[src/rtl/ternary_weight_loader_pkg.sv]
// Shared types for the ternary weight loader: FSM states, ternary codes
// and default index widths.
package ternary_weight_loader_pkg;

  typedef enum logic [1:0] {
    IDLE = 2'd0,
    MSB  = 2'd1,
    LSB  = 2'd2,
    FULL = 2'd3
  } state_t;

  localparam logic [1:0] TW_POS  = 2'b01;
  localparam logic [1:0] TW_ZERO = 2'b00;
  localparam logic [1:0] TW_NEG  = 2'b11;
  localparam logic [1:0] TW_ILL  = 2'b10;

  localparam int DEF_IN_LEN  = 16;
  localparam int DEF_OUT_LEN = 8;
  localparam int DEF_ROW_W   = $clog2(DEF_IN_LEN);
  localparam int DEF_COL_W   = $clog2(DEF_OUT_LEN);

  function automatic logic illegal_code(input logic [1:0] c);
    return c == TW_ILL;
  endfunction

endpackage

[src/rtl/ternary_weight_loader_bank.sv]
// ternary_bank: IN_LEN x OUT_LEN array of 2-bit weights.
// Ports: clr/ld whole-bank ops, per-column hi/lo plane writes, flat read.
module ternary_bank #(
  parameter int IN_LEN  = 16,
  parameter int OUT_LEN = 8,
  parameter int W       = 2 * IN_LEN * OUT_LEN
) (
  input  logic               clk,
  input  logic               rst_n,
  input  logic               clr,
  input  logic               ld,
  input  logic [W-1:0]       ld_data,
  input  logic [OUT_LEN-1:0] we_hi,
  input  logic [OUT_LEN-1:0] we_lo,
  input  logic [IN_LEN-1:0]  d_hi,
  input  logic [IN_LEN-1:0]  d_lo,
  output logic [W-1:0]       rd_flat
);

  // mem[c][r] lands at bits 2*(c*IN_LEN+r) +: 2 of the flat view
  logic [OUT_LEN-1:0][IN_LEN-1:0][1:0] mem;

  always_ff @(posedge clk) begin
    if (!rst_n || clr) begin
      mem <= '0;
    end else if (ld) begin
      mem <= ld_data;
    end else begin
      for (int c = 0; c < OUT_LEN; c++) begin
        for (int r = 0; r < IN_LEN; r++) begin
          if (we_hi[c]) mem[c][r][1] <= d_hi[r];
          if (we_lo[c]) mem[c][r][0] <= d_lo[r];
        end
      end
    end
  end

  assign rd_flat = mem;

endmodule

[src/rtl/ternary_weight_loader.sv]
// Streams ternary weights in as MSB/LSB bit-planes per column into a
// shadow bank, then commits it to the active bank on swap.
// Ports: start/abort/swap control, cfg_rows/cfg_cols, in_valid/in_ready/
// in_data beat stream, weights_o active bank, busy/done/err status.
module ternary_weight_loader
  import ternary_weight_loader_pkg::*;
#(
  parameter int MAX_IN_LEN  = 16,
  parameter int MAX_OUT_LEN = 8
) (
  input  logic                           clk,
  input  logic                           rst_n,
  input  logic                           start,
  input  logic                           abort,
  input  logic [$clog2(MAX_IN_LEN)-1:0]  cfg_rows,
  input  logic [$clog2(MAX_OUT_LEN)-1:0] cfg_cols,
  input  logic                           in_valid,
  input  logic [MAX_IN_LEN-1:0]          in_data,
  output logic                           in_ready,
  input  logic                           swap,
  output logic [2*MAX_IN_LEN*MAX_OUT_LEN-1:0] weights_o,
  output logic                           busy,
  output logic                           done,
  output logic                           err
);

  localparam int ROW_W = $clog2(MAX_IN_LEN);
  localparam int COL_W = $clog2(MAX_OUT_LEN);
  localparam int W     = 2 * MAX_IN_LEN * MAX_OUT_LEN;

  state_t           state;
  logic [ROW_W-1:0] rows_q;
  logic [COL_W-1:0] cols_q;
  logic [COL_W-1:0] cnt_q;
  logic             swap_q;

  logic [MAX_OUT_LEN-1:0][MAX_IN_LEN-1:0][1:0] shadow_q;

  logic [MAX_IN_LEN-1:0]  row_mask;
  logic [MAX_IN_LEN-1:0]  plane;
  logic [MAX_IN_LEN-1:0]  cur_hi;
  logic [MAX_IN_LEN-1:0]  illegal;
  logic [MAX_OUT_LEN-1:0] col_oh;
  logic [MAX_OUT_LEN-1:0] we_hi;
  logic [MAX_OUT_LEN-1:0] we_lo;
  logic [MAX_IN_LEN-1:0]  d_hi;
  logic [MAX_IN_LEN-1:0]  d_lo;
  logic                   beat;
  logic                   start_ok;
  logic                   swap_ok;

  assign beat     = in_valid && in_ready;
  assign start_ok = (state == IDLE) && start;
  assign swap_ok  = (state == FULL) && swap && !abort;
  assign col_oh   = {{(MAX_OUT_LEN-1){1'b0}}, 1'b1} << cnt_q;
  assign plane    = in_data & row_mask;

  // Inactive rows are forced to zero so they never pick up stray data
  for (genvar r = 0; r < MAX_IN_LEN; r++) begin : g_row
    assign row_mask[r] = (ROW_W'(r) <= rows_q);
    assign cur_hi[r]   = shadow_q[cnt_q][r][1];
    assign illegal[r]  = illegal_code({cur_hi[r], plane[r]});
  end

  // An LSB beat rewrites both planes so a 2'b10 code collapses to zero
  always_comb begin
    we_hi = '0;
    we_lo = '0;
    d_hi  = plane;
    d_lo  = plane;
    if (beat && !abort) begin
      if (state == MSB) begin
        we_hi = col_oh;
      end
      if (state == LSB) begin
        we_hi = col_oh;
        we_lo = col_oh;
        d_hi  = cur_hi & ~illegal;
      end
    end
  end

  ternary_bank #(
    .IN_LEN  (MAX_IN_LEN),
    .OUT_LEN (MAX_OUT_LEN),
    .W       (W)
  ) u_shadow (
    .clk     (clk),
    .rst_n   (rst_n),
    .clr     (start_ok),
    .ld      (1'b0),
    .ld_data ({W{1'b0}}),
    .we_hi   (we_hi),
    .we_lo   (we_lo),
    .d_hi    (d_hi),
    .d_lo    (d_lo),
    .rd_flat (shadow_q)
  );

  // Commit lands one edge after swap is sampled; a start in that same
  // cycle clears the shadow only after its old contents are copied.
  ternary_bank #(
    .IN_LEN  (MAX_IN_LEN),
    .OUT_LEN (MAX_OUT_LEN),
    .W       (W)
  ) u_active (
    .clk     (clk),
    .rst_n   (rst_n),
    .clr     (1'b0),
    .ld      (swap_q),
    .ld_data (shadow_q),
    .we_hi   ({MAX_OUT_LEN{1'b0}}),
    .we_lo   ({MAX_OUT_LEN{1'b0}}),
    .d_hi    ({MAX_IN_LEN{1'b0}}),
    .d_lo    ({MAX_IN_LEN{1'b0}}),
    .rd_flat (weights_o)
  );

  always_ff @(posedge clk) begin
    if (!rst_n) begin
      state    <= IDLE;
      rows_q   <= '0;
      cols_q   <= '0;
      cnt_q    <= '0;
      swap_q   <= 1'b0;
      in_ready <= 1'b0;
      busy     <= 1'b0;
      done     <= 1'b0;
      err      <= 1'b0;
    end else begin
      done   <= 1'b0;
      swap_q <= swap_ok;
      unique case (state)
        IDLE: begin
          if (start) begin
            rows_q   <= cfg_rows;
            cols_q   <= cfg_cols;
            cnt_q    <= '0;
            err      <= 1'b0;
            state    <= MSB;
            in_ready <= 1'b1;
            busy     <= 1'b1;
          end
        end
        MSB: begin
          if (abort) begin
            state    <= IDLE;
            in_ready <= 1'b0;
            busy     <= 1'b0;
          end else if (beat) begin
            state <= LSB;
          end
        end
        LSB: begin
          if (abort) begin
            state    <= IDLE;
            in_ready <= 1'b0;
            busy     <= 1'b0;
          end else if (beat) begin
            if (|illegal) err <= 1'b1;
            if (cnt_q == cols_q) begin
              state    <= FULL;
              in_ready <= 1'b0;
              done     <= 1'b1;
            end else begin
              cnt_q <= cnt_q + 1'b1;
              state <= MSB;
            end
          end
        end
        FULL: begin
          if (abort || swap) begin
            state <= IDLE;
            busy  <= 1'b0;
          end
        end
        default: begin
          state    <= IDLE;
          in_ready <= 1'b0;
          busy     <= 1'b0;
        end
      endcase
    end
  end

endmodule

[config.mk]
export PLATFORM = asap7
export DESIGN_NAME = ternary_weight_loader
export DESIGN_NICKNAME = d
export VERILOG_FILES = /design/src/rtl/ternary_weight_loader_pkg.sv /design/src/rtl/ternary_weight_loader_bank.sv /design/src/rtl/ternary_weight_loader.sv
export SDC_FILE = /design/constraint.sdc
export NUM_CORES = 1
export LEC_CHECK = 0
export ABC_AREA = 1
export BUFFER_PORTS_ARGS = -buffer_cell BUFx2_ASAP7_75t_R
export CORE_MARGIN = 2
export CORE_UTILIZATION = 62
export CORNER = TC
export CTS_BUF_LIST = BUFx8_ASAP7_75t_R
export DETAILED_ROUTE_END_ITERATION = 12
export PLACE_DENSITY_LB_ADDON = 0.3
export SLEW_MARGIN = 30
export SYNTH_ARGS = -nofsm -noshare
export SYNTH_HDL_FRONTEND = slang
export SYNTH_HIERARCHICAL = 1
export SYNTH_MINIMUM_KEEP_SIZE = 0
export SYNTH_SLANG_ARGS = --single-unit
[constraint.sdc]
# times in ps, capacitances in fF
create_clock -name clk -period 440 [get_ports clk]
set_input_delay 22 -clock clk [delete_from_list [all_inputs] [get_ports clk]]
set_output_delay 22 -clock clk [all_outputs]
set_load 0.5 [all_outputs]
[asap7_excerpts/config.mk]
# Some lines of asap7/config.mk
# A value set with ?= is a default, which the design's own settings replace.
export DONT_USE_CELLS          = *x1p*_ASAP7* *xp*_ASAP7*
export DONT_USE_CELLS          += SDF* ICG*
export MIN_ROUTING_LAYER       ?= M2
export MIN_CLK_ROUTING_LAYER   ?= M4
export MAX_ROUTING_LAYER       ?= M7
[asap7_excerpts/tech.lef]
# Some lines of asap7/lef/asap7_tech_1x_201209.lef
LAYER M2
  TYPE ROUTING ;
  DIRECTION HORIZONTAL ;
  WIDTH 0.018 ;
  PITCH 0.045 0.036 ;
END M2
LAYER M3
  TYPE ROUTING ;
  DIRECTION VERTICAL ;
  PITCH 0.036 ;
  WIDTH 0.018 ;
END M3
LAYER M4
  TYPE ROUTING ;
  DIRECTION HORIZONTAL ;
  PITCH 0.048 ;
  WIDTH 0.024 ;
END M4
LAYER M5
  TYPE ROUTING ;
  DIRECTION VERTICAL ;
  PITCH 0.048 ;
  WIDTH 0.024 ;
END M5
LAYER M6
  TYPE ROUTING ;
  DIRECTION HORIZONTAL ;
  PITCH 0.064 ;
  WIDTH 0.032 ;
END M6
LAYER M7
  TYPE ROUTING ;
  DIRECTION VERTICAL ;
  PITCH 0.064 ;
  WIDTH 0.032 ;
  TYPE ROUTING ;
  DIRECTION VERTICAL ;
END M7
# Some lines of asap7/lef/asap7sc7p5t_28_R_1x_220121a.lef
SITE asap7sc7p5t
  CLASS CORE ;
  SIZE 0.054 BY 0.270 ;
END asap7sc7p5t
[asap7_excerpts/setRC.tcl]
# Some lines of asap7/setRC.tcl
# Resistance in kohm and capacitance in fF, per um of wire. Final timing uses extracted values instead.
set_layer_rc -layer M2 -resistance 4.62311E-02 -capacitance 1.84542E-01
set_layer_rc -layer M3 -resistance 3.63251E-02 -capacitance 1.53955E-01
set_layer_rc -layer M4 -resistance 2.03083E-02 -capacitance 1.89434E-01
set_layer_rc -layer M5 -resistance 1.93005E-02 -capacitance 1.71593E-01
set_layer_rc -layer M6 -resistance 1.18619E-02 -capacitance 1.76146E-01
set_layer_rc -layer M7 -resistance 1.25311E-02 -capacitance 1.47030E-01
set_wire_rc -signal -resistance 3.23151E-02 -capacitance 1.73323E-01
set_wire_rc -clock -resistance 5.13971E-02 -capacitance 1.44549E-01
[asap7_excerpts/cells.lib]
/* Excerpt of the cell library that the flow read, with its values unchanged. Cells: for some kinds
   of gate, the type with the most total area after synthesis (run 1). Some cells of the worst setup
   path after synthesis (run 1) are included. Some of that path's arcs have their delay table, in
   full. Units and nominal conditions, the same in each file, are given once. Everything else is
   left out. */
/* asap7/lib/NLDM/asap7sc7p5t_AO_RVT_TT_nldm_211120.lib.gz */
library (asap7sc7p5t_AO_RVT_TT_nldm_211120) {
  delay_model : table_lookup;
  capacitive_load_unit (1,ff);
  leakage_power_unit : "1pW";
  time_unit : "1ps";
  voltage_unit : "1V";
  input_threshold_pct_fall : 50;
  input_threshold_pct_rise : 50;
  nom_temperature : 25;
  nom_voltage : 0.7;
  output_threshold_pct_fall : 50;
  output_threshold_pct_rise : 50;
  slew_lower_threshold_pct_fall : 10;
  slew_lower_threshold_pct_rise : 10;
  slew_upper_threshold_pct_fall : 90;
  slew_upper_threshold_pct_rise : 90;
  operating_conditions (PVT_0P7V_25C) {
    process : 1;
    temperature : 25;
    voltage : 0.7;
  }
  cell (AOI21x1_ASAP7_75t_R) {
    area : 0.11664;
    leakage_power () {
      value : 126.959;
    }
    pin (Y) {
      direction : output;
      function : "(!A1 * !B) + (!A2 * !B)";
    }
    pin (A1) {
      direction : input;
      capacitance : 1.11252;
      rise_capacitance : 1.09883;
      fall_capacitance : 1.11252;
    }
    pin (A2) {
      direction : input;
      capacitance : 0.963289;
      rise_capacitance : 0.963289;
      fall_capacitance : 0.962465;
    }
    pin (B) {
      direction : input;
      capacitance : 1.13437;
      rise_capacitance : 1.13437;
      fall_capacitance : 1.1324;
    }
  }
}
/* asap7/lib/NLDM/asap7sc7p5t_INVBUF_RVT_TT_nldm_220122.lib.gz */
library (asap7sc7p5t_INVBUF_RVT_TT_nldm_211120) {
  lu_table_template (delay_template_7x7_x1) {
    variable_1 : input_net_transition;
    variable_2 : total_output_net_capacitance;
  }
  cell (INVx1_ASAP7_75t_R) {
    area : 0.04374;
    pin (Y) {
      direction : output;
      function : "!A";
      timing () {
        related_pin : "A";
        timing_sense : negative_unate;
        timing_type : combinational;
        cell_fall (delay_template_7x7_x1) {
          index_1 ("5, 10, 20, 40, 80, 160, 320");
          index_2 ("0.72, 1.44, 2.88, 5.76, 11.52, 23.04, 46.08");
          values ( \
            "6.00518, 8.39622, 13.0781, 22.4237, 41.1426, 78.379, 153.031", \
            "7.71302, 10.1596, 14.8368, 24.1492, 42.761, 80.0613, 154.617", \
            "10.1061, 13.3743, 18.4017, 27.697, 46.399, 83.5346, 158.105", \
            "13.269, 17.8226, 24.5832, 35.049, 53.655, 90.7296, 165.181", \
            "17.3575, 23.7179, 33.1966, 47.1425, 68.0362, 105.158, 179.514", \
            "22.5185, 31.2389, 44.3655, 63.7283, 92.1292, 134.491, 208.906", \
            "28.6074, 40.4989, 58.5851, 85.3283, 124.678, 182.428, 267.697" \
          );
        }
      }
    }
    pin (A) {
      direction : input;
      capacitance : 0.619928;
      rise_capacitance : 0.619928;
      fall_capacitance : 0.619647;
    }
  }
}
/* asap7/lib/NLDM/asap7sc7p5t_SEQ_RVT_TT_nldm_220123.lib */
library (asap7sc7p5t_SEQ_RVT_TT_nldm_220123) {
  lu_table_template (delay_template_7x7) {
    variable_1 : input_net_transition;
    variable_2 : total_output_net_capacitance;
  }
  cell (DFFHQNx1_ASAP7_75t_R) {
    area : 0.2916;
    leakage_power () {
      value : 229.737;
    }
    pin (QN) {
      direction : output;
      function : "IQN";
      timing () {
        related_pin : "CLK";
        timing_sense : non_unate;
        timing_type : rising_edge;
        cell_rise (delay_template_7x7) {
          index_1 ("5, 10, 20, 40, 80, 160, 320");
          index_2 ("0.72, 1.44, 2.88, 5.76, 11.52, 23.04, 46.08");
          values ( \
            "46.8856, 51.7585, 59.6949, 73.0025, 96.6372, 142.289, 233.065", \
            "48.6113, 53.4897, 61.4278, 74.7336, 98.3684, 144.016, 234.801", \
            "51.8696, 56.7494, 64.6866, 77.9935, 101.628, 147.28, 238.056", \
            "57.2704, 62.1524, 70.0953, 83.3979, 107.046, 152.682, 243.462", \
            "64.7174, 69.5804, 77.5282, 90.8352, 114.478, 160.117, 250.894", \
            "74.8327, 79.7006, 87.6505, 100.964, 124.6, 170.263, 261.046", \
            "88.0252, 92.9301, 100.866, 114.184, 137.832, 183.475, 274.383" \
          );
        }
      }
    }
    pin (CLK) {
      direction : input;
      capacitance : 0.474736;
      rise_capacitance : 0.474467;
      fall_capacitance : 0.474736;
    }
    pin (D) {
      direction : input;
      capacitance : 0.558822;
      rise_capacitance : 0.558822;
      fall_capacitance : 0.555706;
    }
    ff (IQN,IQNN) {
      clocked_on : "CLK";
      next_state : "!D";
    }
  }
}
/* asap7/lib/NLDM/asap7sc7p5t_SIMPLE_RVT_TT_nldm_211120.lib.gz */
library (asap7sc7p5t_SIMPLE_RVT_TT_nldm_211120) {
  cell (AND2x2_ASAP7_75t_R) {
    area : 0.08748;
    leakage_power () {
      value : 149.786;
    }
    pin (Y) {
      direction : output;
      function : "(A * B)";
    }
    pin (A) {
      direction : input;
      capacitance : 0.483326;
      rise_capacitance : 0.483326;
      fall_capacitance : 0.470103;
    }
    pin (B) {
      direction : input;
      capacitance : 0.526322;
      rise_capacitance : 0.526025;
      fall_capacitance : 0.526322;
    }
  }
  cell (NAND2x1_ASAP7_75t_R) {
    area : 0.08748;
    leakage_power () {
      value : 91.2355;
    }
    pin (Y) {
      direction : output;
      function : "(!A) + (!B)";
    }
    pin (A) {
      direction : input;
      capacitance : 0.990183;
      rise_capacitance : 0.990183;
      fall_capacitance : 0.953971;
    }
    pin (B) {
      direction : input;
      capacitance : 0.990331;
      rise_capacitance : 0.988843;
      fall_capacitance : 0.990331;
    }
  }
}
Use of the excerpt's cells after synthesis (run 1).
Cells by type: DFFHQNx1 (count 529, area of all instances 154.256 um^2); AOI21x1 (count 1077, area of all instances 125.621 um^2); AND2x2 (count 599, area of all instances 52.401 um^2); NAND2x1 (count 411, area of all instances 35.954 um^2); INVx1 (count 664, area of all instances 29.043 um^2); types not in the excerpt (29) (count 727, area of all instances 76.137 um^2); total (count 4007, area of all instances 473.413 um^2).

Cell delays on the worst setup path before layout (run 1). OpenSTA, ideal clock, no wires.

Path type: register to register. Clock arrival at the launching flip-flop: 0.0 ps.

Arcs: DFFHQNx1 (pins CLK to QN, edge in and out rise to rise, input transition 0.0 ps, output load 3.32 fF, arc delay 60.0 ps, arrival at the output 60.0 ps); INVx1 (pins A to Y, edge in and out rise to fall, input transition 40.8 ps, output load 2.59 fF, arc delay 23.4 ps, arrival at the output 83.4 ps); NOR2x1 (pins B to Y, edge in and out fall to rise, input transition 26.3 ps, output load 5.92 fF, arc delay 35.6 ps, arrival at the output 119.0 ps); INVx3 (pins A to Y, edge in and out rise to fall, input transition 56.1 ps, output load 4.63 fF, arc delay 20.2 ps, arrival at the output 139.2 ps); AND2x2 (pins B to Y, edge in and out fall to fall, input transition 22.8 ps, output load 3.64 fF, arc delay 29.8 ps, arrival at the output 168.9 ps); NOR2x1 (pins B to Y, edge in and out fall to rise, input transition 17.3 ps, output load 3.53 fF, arc delay 23.3 ps, arrival at the output 192.2 ps); AND3x1 (pins A to Y, edge in and out rise to rise, input transition 37.1 ps, output load 0.53 fF, arc delay 29.2 ps, arrival at the output 221.5 ps); BUFx2 (pins A to Y, edge in and out rise to rise, input transition 11.9 ps, output load 8.53 fF, arc delay 34.5 ps, arrival at the output 256.0 ps); BUFx2 (pins A to Y, edge in and out rise to rise, input transition 40.8 ps, output load 10.99 fF, arc delay 47.8 ps, arrival at the output 303.8 ps); AOI21x1 (pins A1 to Y, edge in and out rise to fall, input transition 51.7 ps, output load 0.96 fF, arc delay 18.6 ps, arrival at the output 322.3 ps); AOI21x1 (pins A2 to Y, edge in and out fall to rise, input transition 20.7 ps, output load 0.56 fF, arc delay 13.5 ps, arrival at the output 335.8 ps).

Data arrival time: 335.8 ps. Data required time: 418.7 ps. Setup slack: 82.9 ps.

==> impl_metrics.csv, run 1 <==
group,metric,value,unit
outcome,result_of_the_run,"finished clean",
floorplan,design.portCount,289,
setup_path,critPathCaptureType,"flop",
setup_path,critical_path.max_fanout,63,
floorplan,design.core.area,751,µm²
grt,grt_max_degree,146,
detailed_routing,postRouteAntennaNets,0,
layout,nFillCells,4161,
floorplan,floorplan.die_area,1000,µm²
setup_path,critical_path.top_delay_family,"simple AND/OR/NAND/NOR gates",
layout,finalNetCount,4511,
sta,tightestPinTransition,297,ps
place,final_hpwl_from_detailed_placement,8.64,mm
sta,final.setup.tns,0,ps
setup_path,timing.critical_path.slowest_cell_delay,78,ps
detailed_routing,total_length_of_routed_wires,12.8,mm
floorplan,chipWidth,31.6,µm
setup_path,critical-path-top-cell-by-count,"AOI21x1",
sta,slew_viol_final,0,
pwr,vdd.ir_drop.worst,3.02,mV
synth,ys_flop_type,"DFFHQNx1",
grt,grt_pass1_vias,29400,
detailed_routing,wl_per_cell,2.69,µm
cts,cts.sinks,529,
setup_path,crit_chain,"BUFx6f, AND2x2, OAI21x1, AOI21x1, NOR2x1, AOI21x1, INVx1, NOR2x2, NAND2x1, AOI21x1",
cts,postCtsSetupBuffers,0,
synth,synthesized_area_per_cell,0.118,µm²
sta,unrepaired_setup_endpoints_after_global_routing,"false",
detailed_routing,drc,0,
synth,post_synth_num_cell_types,34,
floorplan,die_h,31.6,µm
synth,asyncSetResetFlopFracSynth,0,%
sta,layout_min_cycle_time,395,ps
cts,cts-buffers-inserted,67,
worst_hold_path,worst_min_delay_path_class,"primary input to flop",
place,io_buffers,288,
layout,layout-area-overhead-vs-synth,8.03,%
cts,cts_htree_levels,3,
setup_path,timing.setup.critical_path_class,"flop to flop",
grt,global_route_wire_length_before_repair,18.4,mm
cts,path_clk_slew,15,ps
sta,finClkSkew,6.47,ps
sta,setup-violations-final,0,
layout,diodes,0,
setup_path,worstPathRequired,519,ps
cts,cts_max_path_buffers,3,
synth,synth.ff_latch_count,529,
layout,mostFrequentLayoutCell,"AOI21x1",
synth,synthesis.instances,4007,
layout,ratio_of_cells_with_drive_above_1_in_the_final_layout,26.1,%
setup_path,timing.critical_path.slowest_stage_cell,"DFFHQNx3",
detailed_routing,via_count,34100,
sta,slew-limit-headroom,7.12,%
synth,yosys_warning_total,34,
detailed_routing,wl_m2,4.47,mm
detailed_routing,dr_wl_m3,6.02,mm
sta,clock.fmax,2.53,GHz
detailed_routing,drtPass1Iterations,4,
setup_path,critical_path_buf_inv_count,2,
pwr,power.static_leakage,455,nW
job,maxCapViolations,0,
layout,commonest_cells_after_routing_fill_and_taps_aside,"AOI21x1, INVx1, AND2x2",
synth,synth.cell_area,473,µm²
cts,post_cts_hold_buffer_count,33,
cts,post_cts_sizing_count,0,
pwr,fin_total_pwr,0.00341,W
sta,final_min_period_over_clock_period,89.8,%
cts,clockRootBuffer,"BUFx8",
detailed_routing,detail_route.iter0.violations,551,
cts,worstSkewPairLatency,92,ps
synth,ys_seq_area_share,32.6,%
floorplan,row_cnt,101,
detailed_routing,m4_wirelength,1.96,mm
grt,globalRouteOverflowTotal,0,
sta,final_hold_viol_count,0,
floorplan,start_util,63.0,%
setup_path,arrival,474,ps
pwr,power_density,6680,nW/µm²
place,place_congestion,0.616,
detailed_routing,viasPerCell,7.12,
cts,cts_tree,"built",
setup_path,critical_path.startpoint_type,"flop",
grt,gr-usage-all-layers,15.1,%
worst register-to-register path, stage delays in order, from the launching register on:
cell      delay (ps)
DFFHQNx3          78
BUFx6f            36
AND2x2           107
OAI21x1           18
AOI21x1           22
NOR2x1            19
AOI21x1           12
INVx1             18
NOR2x2            30
NAND2x1           30
AOI21x1           14
cells in the mapped netlist, types with 5 or more instances:
| cell | n | area [µm²] |
|---|---|---|
| AOI21x1 | 1077 | 126 |
| INVx1 | 664 | 29.0 |
| AND2x2 | 599 | 52.4 |
| DFFHQNx1 | 529 | 154 |
| NAND2x1 | 411 | 36.0 |
| BUFx2 | 170 | 12.4 |
| OR3x1 | 136 | 11.9 |
| OAI21x1 | 85 | 9.91 |
| NOR2x2 | 84 | 12.2 |
| NOR2x1 | 77 | 6.74 |
| BUFx6f | 48 | 7.00 |
| BUFx3 | 32 | 2.80 |
| AND3x1 | 18 | 1.57 |
| BUFx12f | 17 | 4.46 |
| OA21x2 | 13 | 1.33 |
| AO21x1 | 7 | 0.612 |
| OA211x2 | 7 | 0.816 |
| AND2x4 | 6 | 0.875 |
| INVx2 | 5 | 0.292 |
registers in the layout (all words and copies together), names as in the netlist:
name / flops
swap_q: 1
state: 2
done: 1
cnt_q: 3
rows_q: 4
u_shadow/rd_flat: 256
u_active/rd_flat: 256
in_ready: 1
busy: 1
err: 1
cols_q: 3
routing by layer:
layer	part of all wire (%)	global-route usage (%)	vias to the layer above
M4	15	5.52	310
M3	47	29.5	2389
M7	0.070	0.100	-
M2	35	35.3	18200
M6	0	0.0121	2
M1	-	-	13100
M5	3.0	3.07	2
power breakdown:
group | switching [W] | internal (W)
Combinational | 0.000473 | 0.000217
Sequential | 0.0000297 | 0.00152
Clock | 0.000532 | 0.000642
Total | 0.00103 | 0.00238
layout make-up:
type / count / area (µm²) / share of cell area, %
Sequential cell: 529 / 154 / 30.2
Tap cell: 253 / 7.38 / 1.44
Inverter: 673 / 29.7 / 5.81
Multi-Input combinational cell: 2531 / 262 / 51.1
Clock inverter: 34 / 1.56 / 0.305
Timing Repair Buffer: 371 / 29.1 / 5.68
Clock buffer: 82 / 14.3 / 2.81
Tie cell: 309 / 13.5 / 2.64
stage by stage:
step	std cells	setup WS [ps]	utilization (%)	instance area, µm²	hold WS [ps]
6_report	4782	44.9	68.1	511	10.1
5_1_grt	4782	43.9	68.1	511	5.68
4_1_cts	4782	62.1	68.1	511	3.67
3_5_place_dp	4633	67.2	65.7	493	46.2
3_3_place_gp	4633	73.0	65.7	493	46.7
2_1_floorplan	4315	82.9	-	487	25.6
worst paths after layout:
path | startpoint | to | slack (ps) | cells past startpoint
max | cnt_q[0]$_SDFFE_PN0P_ | u_shadow/rd_flat[57]$_SDFFE_PP0P_ | 45 | 10
min | cfg_rows[2] | rows_q[2]$_SDFFE_PN0P_ | 10 | 5
max reg2reg | cnt_q[0]$_SDFFE_PN0P_ | u_shadow/rd_flat[57]$_SDFFE_PP0P_ | 45 | 10
min reg2reg | err$_SDFFE_PN0P_ | err$_SDFFE_PN0P_ | 53 | 1
cell families after synthesis:
family          count (synthesis)  synth area share (%)
simple gates                 1338                  25.9
compound gates               1189                  29.2
buf+inv                       946                  12.2
flops                         529                  32.6
xor+xnor                        4                 0.142
other cells                     1               0.00924
No activity file was read; power rests on OpenSTA's default activity.
==> run 2: changes to the inputs <==
Settings changed: RECOVER_POWER set to 100.
==> run 2 against run 1 <==
  * Routed wire length is 0.26% higher
  * Die area unchanged
  * Global-route usage unchanged
  * Sequential cell count unchanged
  * Total power about the same
  * Register-to-register slack lost 19 ps
  * Setup slack lost 19 ps
  * Worst hold slack better by 0.40 ps
  * Final cell count stayed put
  * Non-clock buffer count unchanged
  * Critical endpoint is now u_active/rd_flat[220]$_SDFFE_PP0P_
==> impl_metrics.csv, run 2 (synthesis results as in run 1) <==
group,metric,value,unit
detailed_routing,m4_wirelength,1.95,mm
detailed_routing,via_count,34300,
floorplan,chipWidth,31.6,µm
sta,tightestPinTransition,240,ps
sta,unrepaired_setup_endpoints_after_global_routing,"false",
cts,worstSkewPairLatency,91,ps
detailed_routing,wl_m2,4.48,mm
floorplan,floorplan.die_area,1000,µm²
cts,cts_max_path_buffers,3,
place,io_buffers,288,
detailed_routing,drtPass1Iterations,4,
sta,finClkSkew,5.78,ps
layout,diodes,0,
layout,finalNetCount,4511,
layout,commonest_cells_after_routing_fill_and_taps_aside,"AOI21x1, INVx1, AND2x2",
setup_path,reg2reg_setup_slack,26,ps
sta,final.setup.tns,0,ps
pwr,vdd.ir_drop.worst,3.01,mV
job,maxCapViolations,0,
place,final_hpwl_from_detailed_placement,8.64,mm
sta,final_hold_viol_count,0,
detailed_routing,top_signal_layer_used,"M7",
setup_path,timing.setup.critical_path_class,"flop to flop",
detailed_routing,postRouteAntennaNets,0,
grt,grt_max_degree,146,
sta,clock.fmax,2.42,GHz
worst_hold_path,timing.hold.worst.start,"cfg_rows[2]",
grt,grt_pass1_vias,29400,
cts,path_clk_slew,15,ps
setup_path,critical_path.max_fanout,79,
worst_hold_path,worst_min_delay_path_class,"primary input to flop",
sta,layout_min_cycle_time,414,ps
detailed_routing,wl_per_cell,2.69,µm
setup_path,critical_path.startpoint_type,"flop",
setup_path,arrival,494,ps
setup_path,critPathCaptureType,"flop",
floorplan,design.core.area,751,µm²
detailed_routing,total_length_of_routed_wires,12.9,mm
sta,setup-violations-final,0,
place,place_congestion,0.616,
grt,global_route_wire_length_before_repair,18.4,mm
cts,cts-buffers-inserted,67,
sta,slew_viol_final,0,
detailed_routing,dr_wl_m3,6.05,mm
pwr,power.static_leakage,453,nW
pwr,power_density,6690,nW/µm²
floorplan,start_util,63.0,%
layout,layout-area-overhead-vs-synth,7.75,%
layout,final_cell_area,510,µm²
floorplan,die_h,31.6,µm
sta,crit_path_setup_slack_layout,26.3,ps
worst_hold_path,holdPathEnd,"rows_q[2]$_SDFFE_PN0P_",
sta,final_min_period_over_clock_period,94.0,%
cts,cts_htree_levels,3,
setup_path,regToRegStartpoint,"swap_q$_SDFF_PN0_",
setup_path,regToRegEndpoint,"u_active/rd_flat[220]$_SDFFE_PP0P_",
sta,slew-limit-headroom,25.0,%
setup_path,worstRegToRegCells,5,
layout,ratio_of_cells_with_drive_above_1_in_the_final_layout,25.7,%
grt,gr-usage-all-layers,15.1,%
cts,cts_tree,"built",
worst_hold_path,min_path_cells,5,
floorplan,row_cnt,101,
pwr,fin_total_pwr,0.00341,W
detailed_routing,drc,0,
cts,clockRootBuffer,"BUFx8",
detailed_routing,viasPerCell,7.17,
setup_path,worstPathRequired,520,ps
cts,cts.sinks,529,
grt,globalRouteOverflowTotal,0,
outcome,result_of_the_run,"finished clean",
place,preCtsSetupSlack,67.2,ps
detailed_routing,detail_route.iter0.violations,526,
cts,post_cts_sizing_count,0,
layout,mostFrequentLayoutCell,"AOI21x1",
place,placedInstanceArea,493,µm²
floorplan,design.portCount,289,
==> run 2: report_power, final <==
group	internal (W)	switching (W)
clock	0.000642	0.000533
sequential	0.00152	0.0000296
combinational	0.000216	0.000472
==> run 2: layer usage <==
layer,track usage [%],vias up
M1,-,13100
M2,35.3,18400
M3,29.5,2481
M4,5.52,318
M5,3.07,4
M6,0.0121,4
M7,0.100,-
==> run 2: through the flow <==
stage	util, %	instances	hold slack, ps
after floorplan	-	4315	25.6
after global placement	65.7	4633	46.7
after detailed placement	65.7	4633	46.2
after CTS	68.1	4782	3.67
after global routing	67.9	4782	5.68
final	67.9	4782	10.5
==> run 2: worst max-delay path by stage <==
stage	to	cells past startpoint	slack, ps	startpoint
after detailed placement	u_shadow/rd_flat[216]$_SDFFE_PP0P_	8	67	state[0]$_SDFFE_PN0P_
after global routing	u_shadow/rd_flat[227]$_SDFFE_PP0P_	10	23	state[0]$_SDFFE_PN0P_
final	u_active/rd_flat[220]$_SDFFE_PP0P_	5	26	swap_q$_SDFF_PN0_
after global placement	u_shadow/rd_flat[103]$_SDFFE_PP0P_	10	73	state[0]$_SDFFE_PN0P_
after CTS	u_shadow/rd_flat[220]$_SDFFE_PP0P_	8	62	state[0]$_SDFFE_PN0P_
after floorplan	u_shadow/rd_flat[13]$_SDFFE_PP0P_	10	83	state[0]$_SDFFE_PN0P_
==> run 2: critical path: stages (launching register included) <==
cell,delay (ps)
DFFHQNx1,52
INVx2,94
BUFx10,72
NOR2x1,98
NAND2x1,39
AOI21x1,17
==> run 2: area by class of cell <==
cell class / count / area, µm²
Tap cell: 253 / 7.38
Inverter: 673 / 29.6
Tie cell: 309 / 13.5
Fill cell: 4182 / 241
Clock buffer: 82 / 14.3
Clock inverter: 34 / 1.56
Multi-Input combinational cell: 2531 / 261
Sequential cell: 529 / 154
Timing Repair Buffer: 371 / 28.7
==> run 2: what timing repair did <==
item,CTS,global route
setup buffers,0,0
hold endpoints to repair,14,0
hold buffers,33,0
==> run 3: changes to the inputs <==
Settings changed: REMOVE_ABC_BUFFERS set to 1.
==> run 3 against run 2 <==
  * The flow now finishes with violations (setup timing)
  * Global-route usage decreased by 1.8 points
  * Combinational power decreased by 1%
  * Largest power group unchanged
  * Non-clock buffer count increased by 2
  * Final cell count about the same
  * Via count decreased by 3.4%
  * Clock skew increased by 0.78 ps
  * Cell area increased by 0.14%
  * Sequential cell count unchanged
==> impl_metrics.csv, run 3 (synthesis results as in run 1) <==
group,metric,value,unit
floorplan,chipWidth,31.6,µm
layout,diodes,0,
detailed_routing,wl_m2,3.99,mm
floorplan,row_cnt,101,
setup_path,critical_path_buf_inv_count,3,
sta,finClkSkew,6.55,ps
pwr,fin_total_pwr,0.00340,W
detailed_routing,via_count,33100,
sta,clock.fmax,2.10,GHz
sta,slew_viol_final,0,
setup_path,timing.critical_path.slowest_stage_cell,"DFFHQNx1",
sta,setup-violations-final,35,
grt,grt_max_degree,146,
setup_path,worst_setup_path_startpoint,"state[1]$_SDFFE_PN0P_",
sta,slew-limit-headroom,17.6,%
cts,cts_max_path_buffers,3,
setup_path,critical_path.startpoint_type,"flop",
setup_path,regToRegEndpoint,"u_shadow/rd_flat[191]$_SDFFE_PP0P_",
grt,globalRouteOverflowTotal,0,
setup_path,reg2reg_setup_slack,-36,ps
layout,commonest_cells_after_routing_fill_and_taps_aside,"AOI21x1, INVx1, AND2x2",
setup_path,arrival,552,ps
layout,layout-area-overhead-vs-synth,7.91,%
floorplan,design.core.area,751,µm²
layout,nFillCells,4186,
layout,finalNetCount,4513,
floorplan,floorplan.die_area,1000,µm²
detailed_routing,viasPerCell,6.93,
detailed_routing,drc,0,
layout,mostFrequentLayoutCell,"AOI21x1",
floorplan,start_util,63.0,%
sta,final_hold_viol_count,0,
layout,ratio_of_cells_with_drive_above_1_in_the_final_layout,25.9,%
job,maxCapViolations,0,
place,placedInstanceArea,494,µm²
floorplan,die_h,31.6,µm
sta,crit_path_setup_slack_layout,-35.7,ps
worst_hold_path,worst_min_delay_path_class,"primary input to flop",
pwr,power.static_leakage,454,nW
sta,unrepaired_setup_endpoints_after_global_routing,"false",
grt,gr-usage-all-layers,13.2,%
setup_path,critPathCaptureType,"flop",
setup_path,timing.setup.critical_path_class,"flop to flop",
setup_path,critical_path.max_fanout,73,
detailed_routing,postRouteAntennaNets,0,
grt,grt_pass1_vias,29300,
outcome,failed_checks,"setup timing",
detailed_routing,wl_per_cell,2.34,µm
detailed_routing,m4_wirelength,1.14,mm
detailed_routing,total_length_of_routed_wires,11.2,mm
place,io_buffers,288,
setup_path,worst_setup_path_end,"u_shadow/rd_flat[191]$_SDFFE_PP0P_",
setup_path,crit_chain,"AND3x1, INVx1, NAND2x1, BUFx8, BUFx10, AOI21x1",
place,final_hpwl_from_detailed_placement,7.86,mm
detailed_routing,detail_route.iter0.violations,532,
pwr,vdd.ir_drop.worst,2.69,mV
place,place_congestion,0.594,
cts,cts_tree,"built",
cts,path_clk_slew,17,ps
sta,fin_hold_ws,9.39,ps
outcome,result_of_the_run,"finished with violations",
detailed_routing,drtPass1Iterations,4,
floorplan,design.portCount,289,
setup_path,regToRegStartpoint,"state[1]$_SDFFE_PN0P_",
sta,tightestPinTransition,264,ps
setup_path,timing.critical_path.slowest_cell_delay,77,ps
pwr,power_density,6650,nW/µm²
detailed_routing,dr_wl_m3,5.74,mm
layout,final_cell_area,511,µm²
setup_path,worstPathRequired,517,ps
setup_path,critical_path_depth,6,
cts,worstSkewPairLatency,91,ps
cts,cts_htree_levels,3,
sta,layout_min_cycle_time,476,ps
cts,cts.sinks,529,
cts,clockRootBuffer,"BUFx8",
setup_path,critical_path.top_delay_family,"buffers and inverters",
setup_path,worstRegToRegCells,6,
cts,cts-buffers-inserted,67,
place,preCtsSetupSlack,60.2,ps
sta,final_min_period_over_clock_period,108,%
grt,global_route_wire_length_before_repair,16.8,mm
cts,post_cts_sizing_count,0,
run 3: how the worst min path moves through the flow:
stage          startpoint                                 end  slack, ps  cells after the start
2_1_floorplan       rst_n                     done$_SDFF_PP0_         25                      1
3_3_place_gp         swap                   swap_q$_SDFF_PN0_         46                      2
3_5_place_dp         swap                   swap_q$_SDFF_PN0_         46                      2
4_1_cts        in_data[0]   u_shadow/rd_flat[96]$_SDFFE_PP0P_          2                      5
5_1_grt        in_data[0]    u_shadow/rd_flat[0]$_SDFFE_PP0P_          3                      5
6_report       in_data[0]  u_shadow/rd_flat[128]$_SDFFE_PP0P_          9                      5
run 3: report_power, final:
group          switching, W  internal (W)  total [W]
Clock              0.000534      0.000638    0.00117
Sequential        0.0000289       0.00152    0.00155
Combinational      0.000456      0.000222   0.000678
Total               0.00102       0.00238    0.00340
run 3: routing by layer:
| layer | share of wire [%] | up-vias | global-route usage [%] |
|---|---|---|---|
| M3 | 51 | 1892 | 28.5 |
| M6 | 0 | 0 | 0 |
| M2 | 36 | 17800 | 29.4 |
| M7 | 0 | - | 0 |
| M4 | 10 | 278 | 3.36 |
| M1 | - | 13100 | - |
| M5 | 2.8 | 0 | 2.49 |
run 3: what timing repair did:
action	CTS	global route
endpoints found under the hold margin	39	0
setup buffers	0	0
hold buffers	32	0
run 3: stage by stage:
step,util [%],std cells,TNS [ps]
final,68.0,4784,-842
after global routing,68.0,4784,0
after CTS,68.2,4782,0
after detailed placement,65.8,4634,0
after global placement,65.7,4631,0
after floorplan,-,4042,-506525
run 3: cell type report:
class                   instances  area, µm²  area share, %
multi-input cells            2531        261           51.0
flip-flops and latches        529        154           30.2
inverters                     673       29.7           5.81
repair buffers                373       29.3           5.75
clock buffers                  81       14.2           2.77
tie cells                     309       13.5           2.65
well taps                     253       7.38           1.44
clock inverters                35       1.81          0.354
run 3: worst reg2reg max path, stage delays in order (launching register included):
cell and delay (ps):
DFFHQNx1 77, AND3x1 62, INVx1 21, NAND2x1 25
BUFx8 46, BUFx10 125, AOI21x1 105
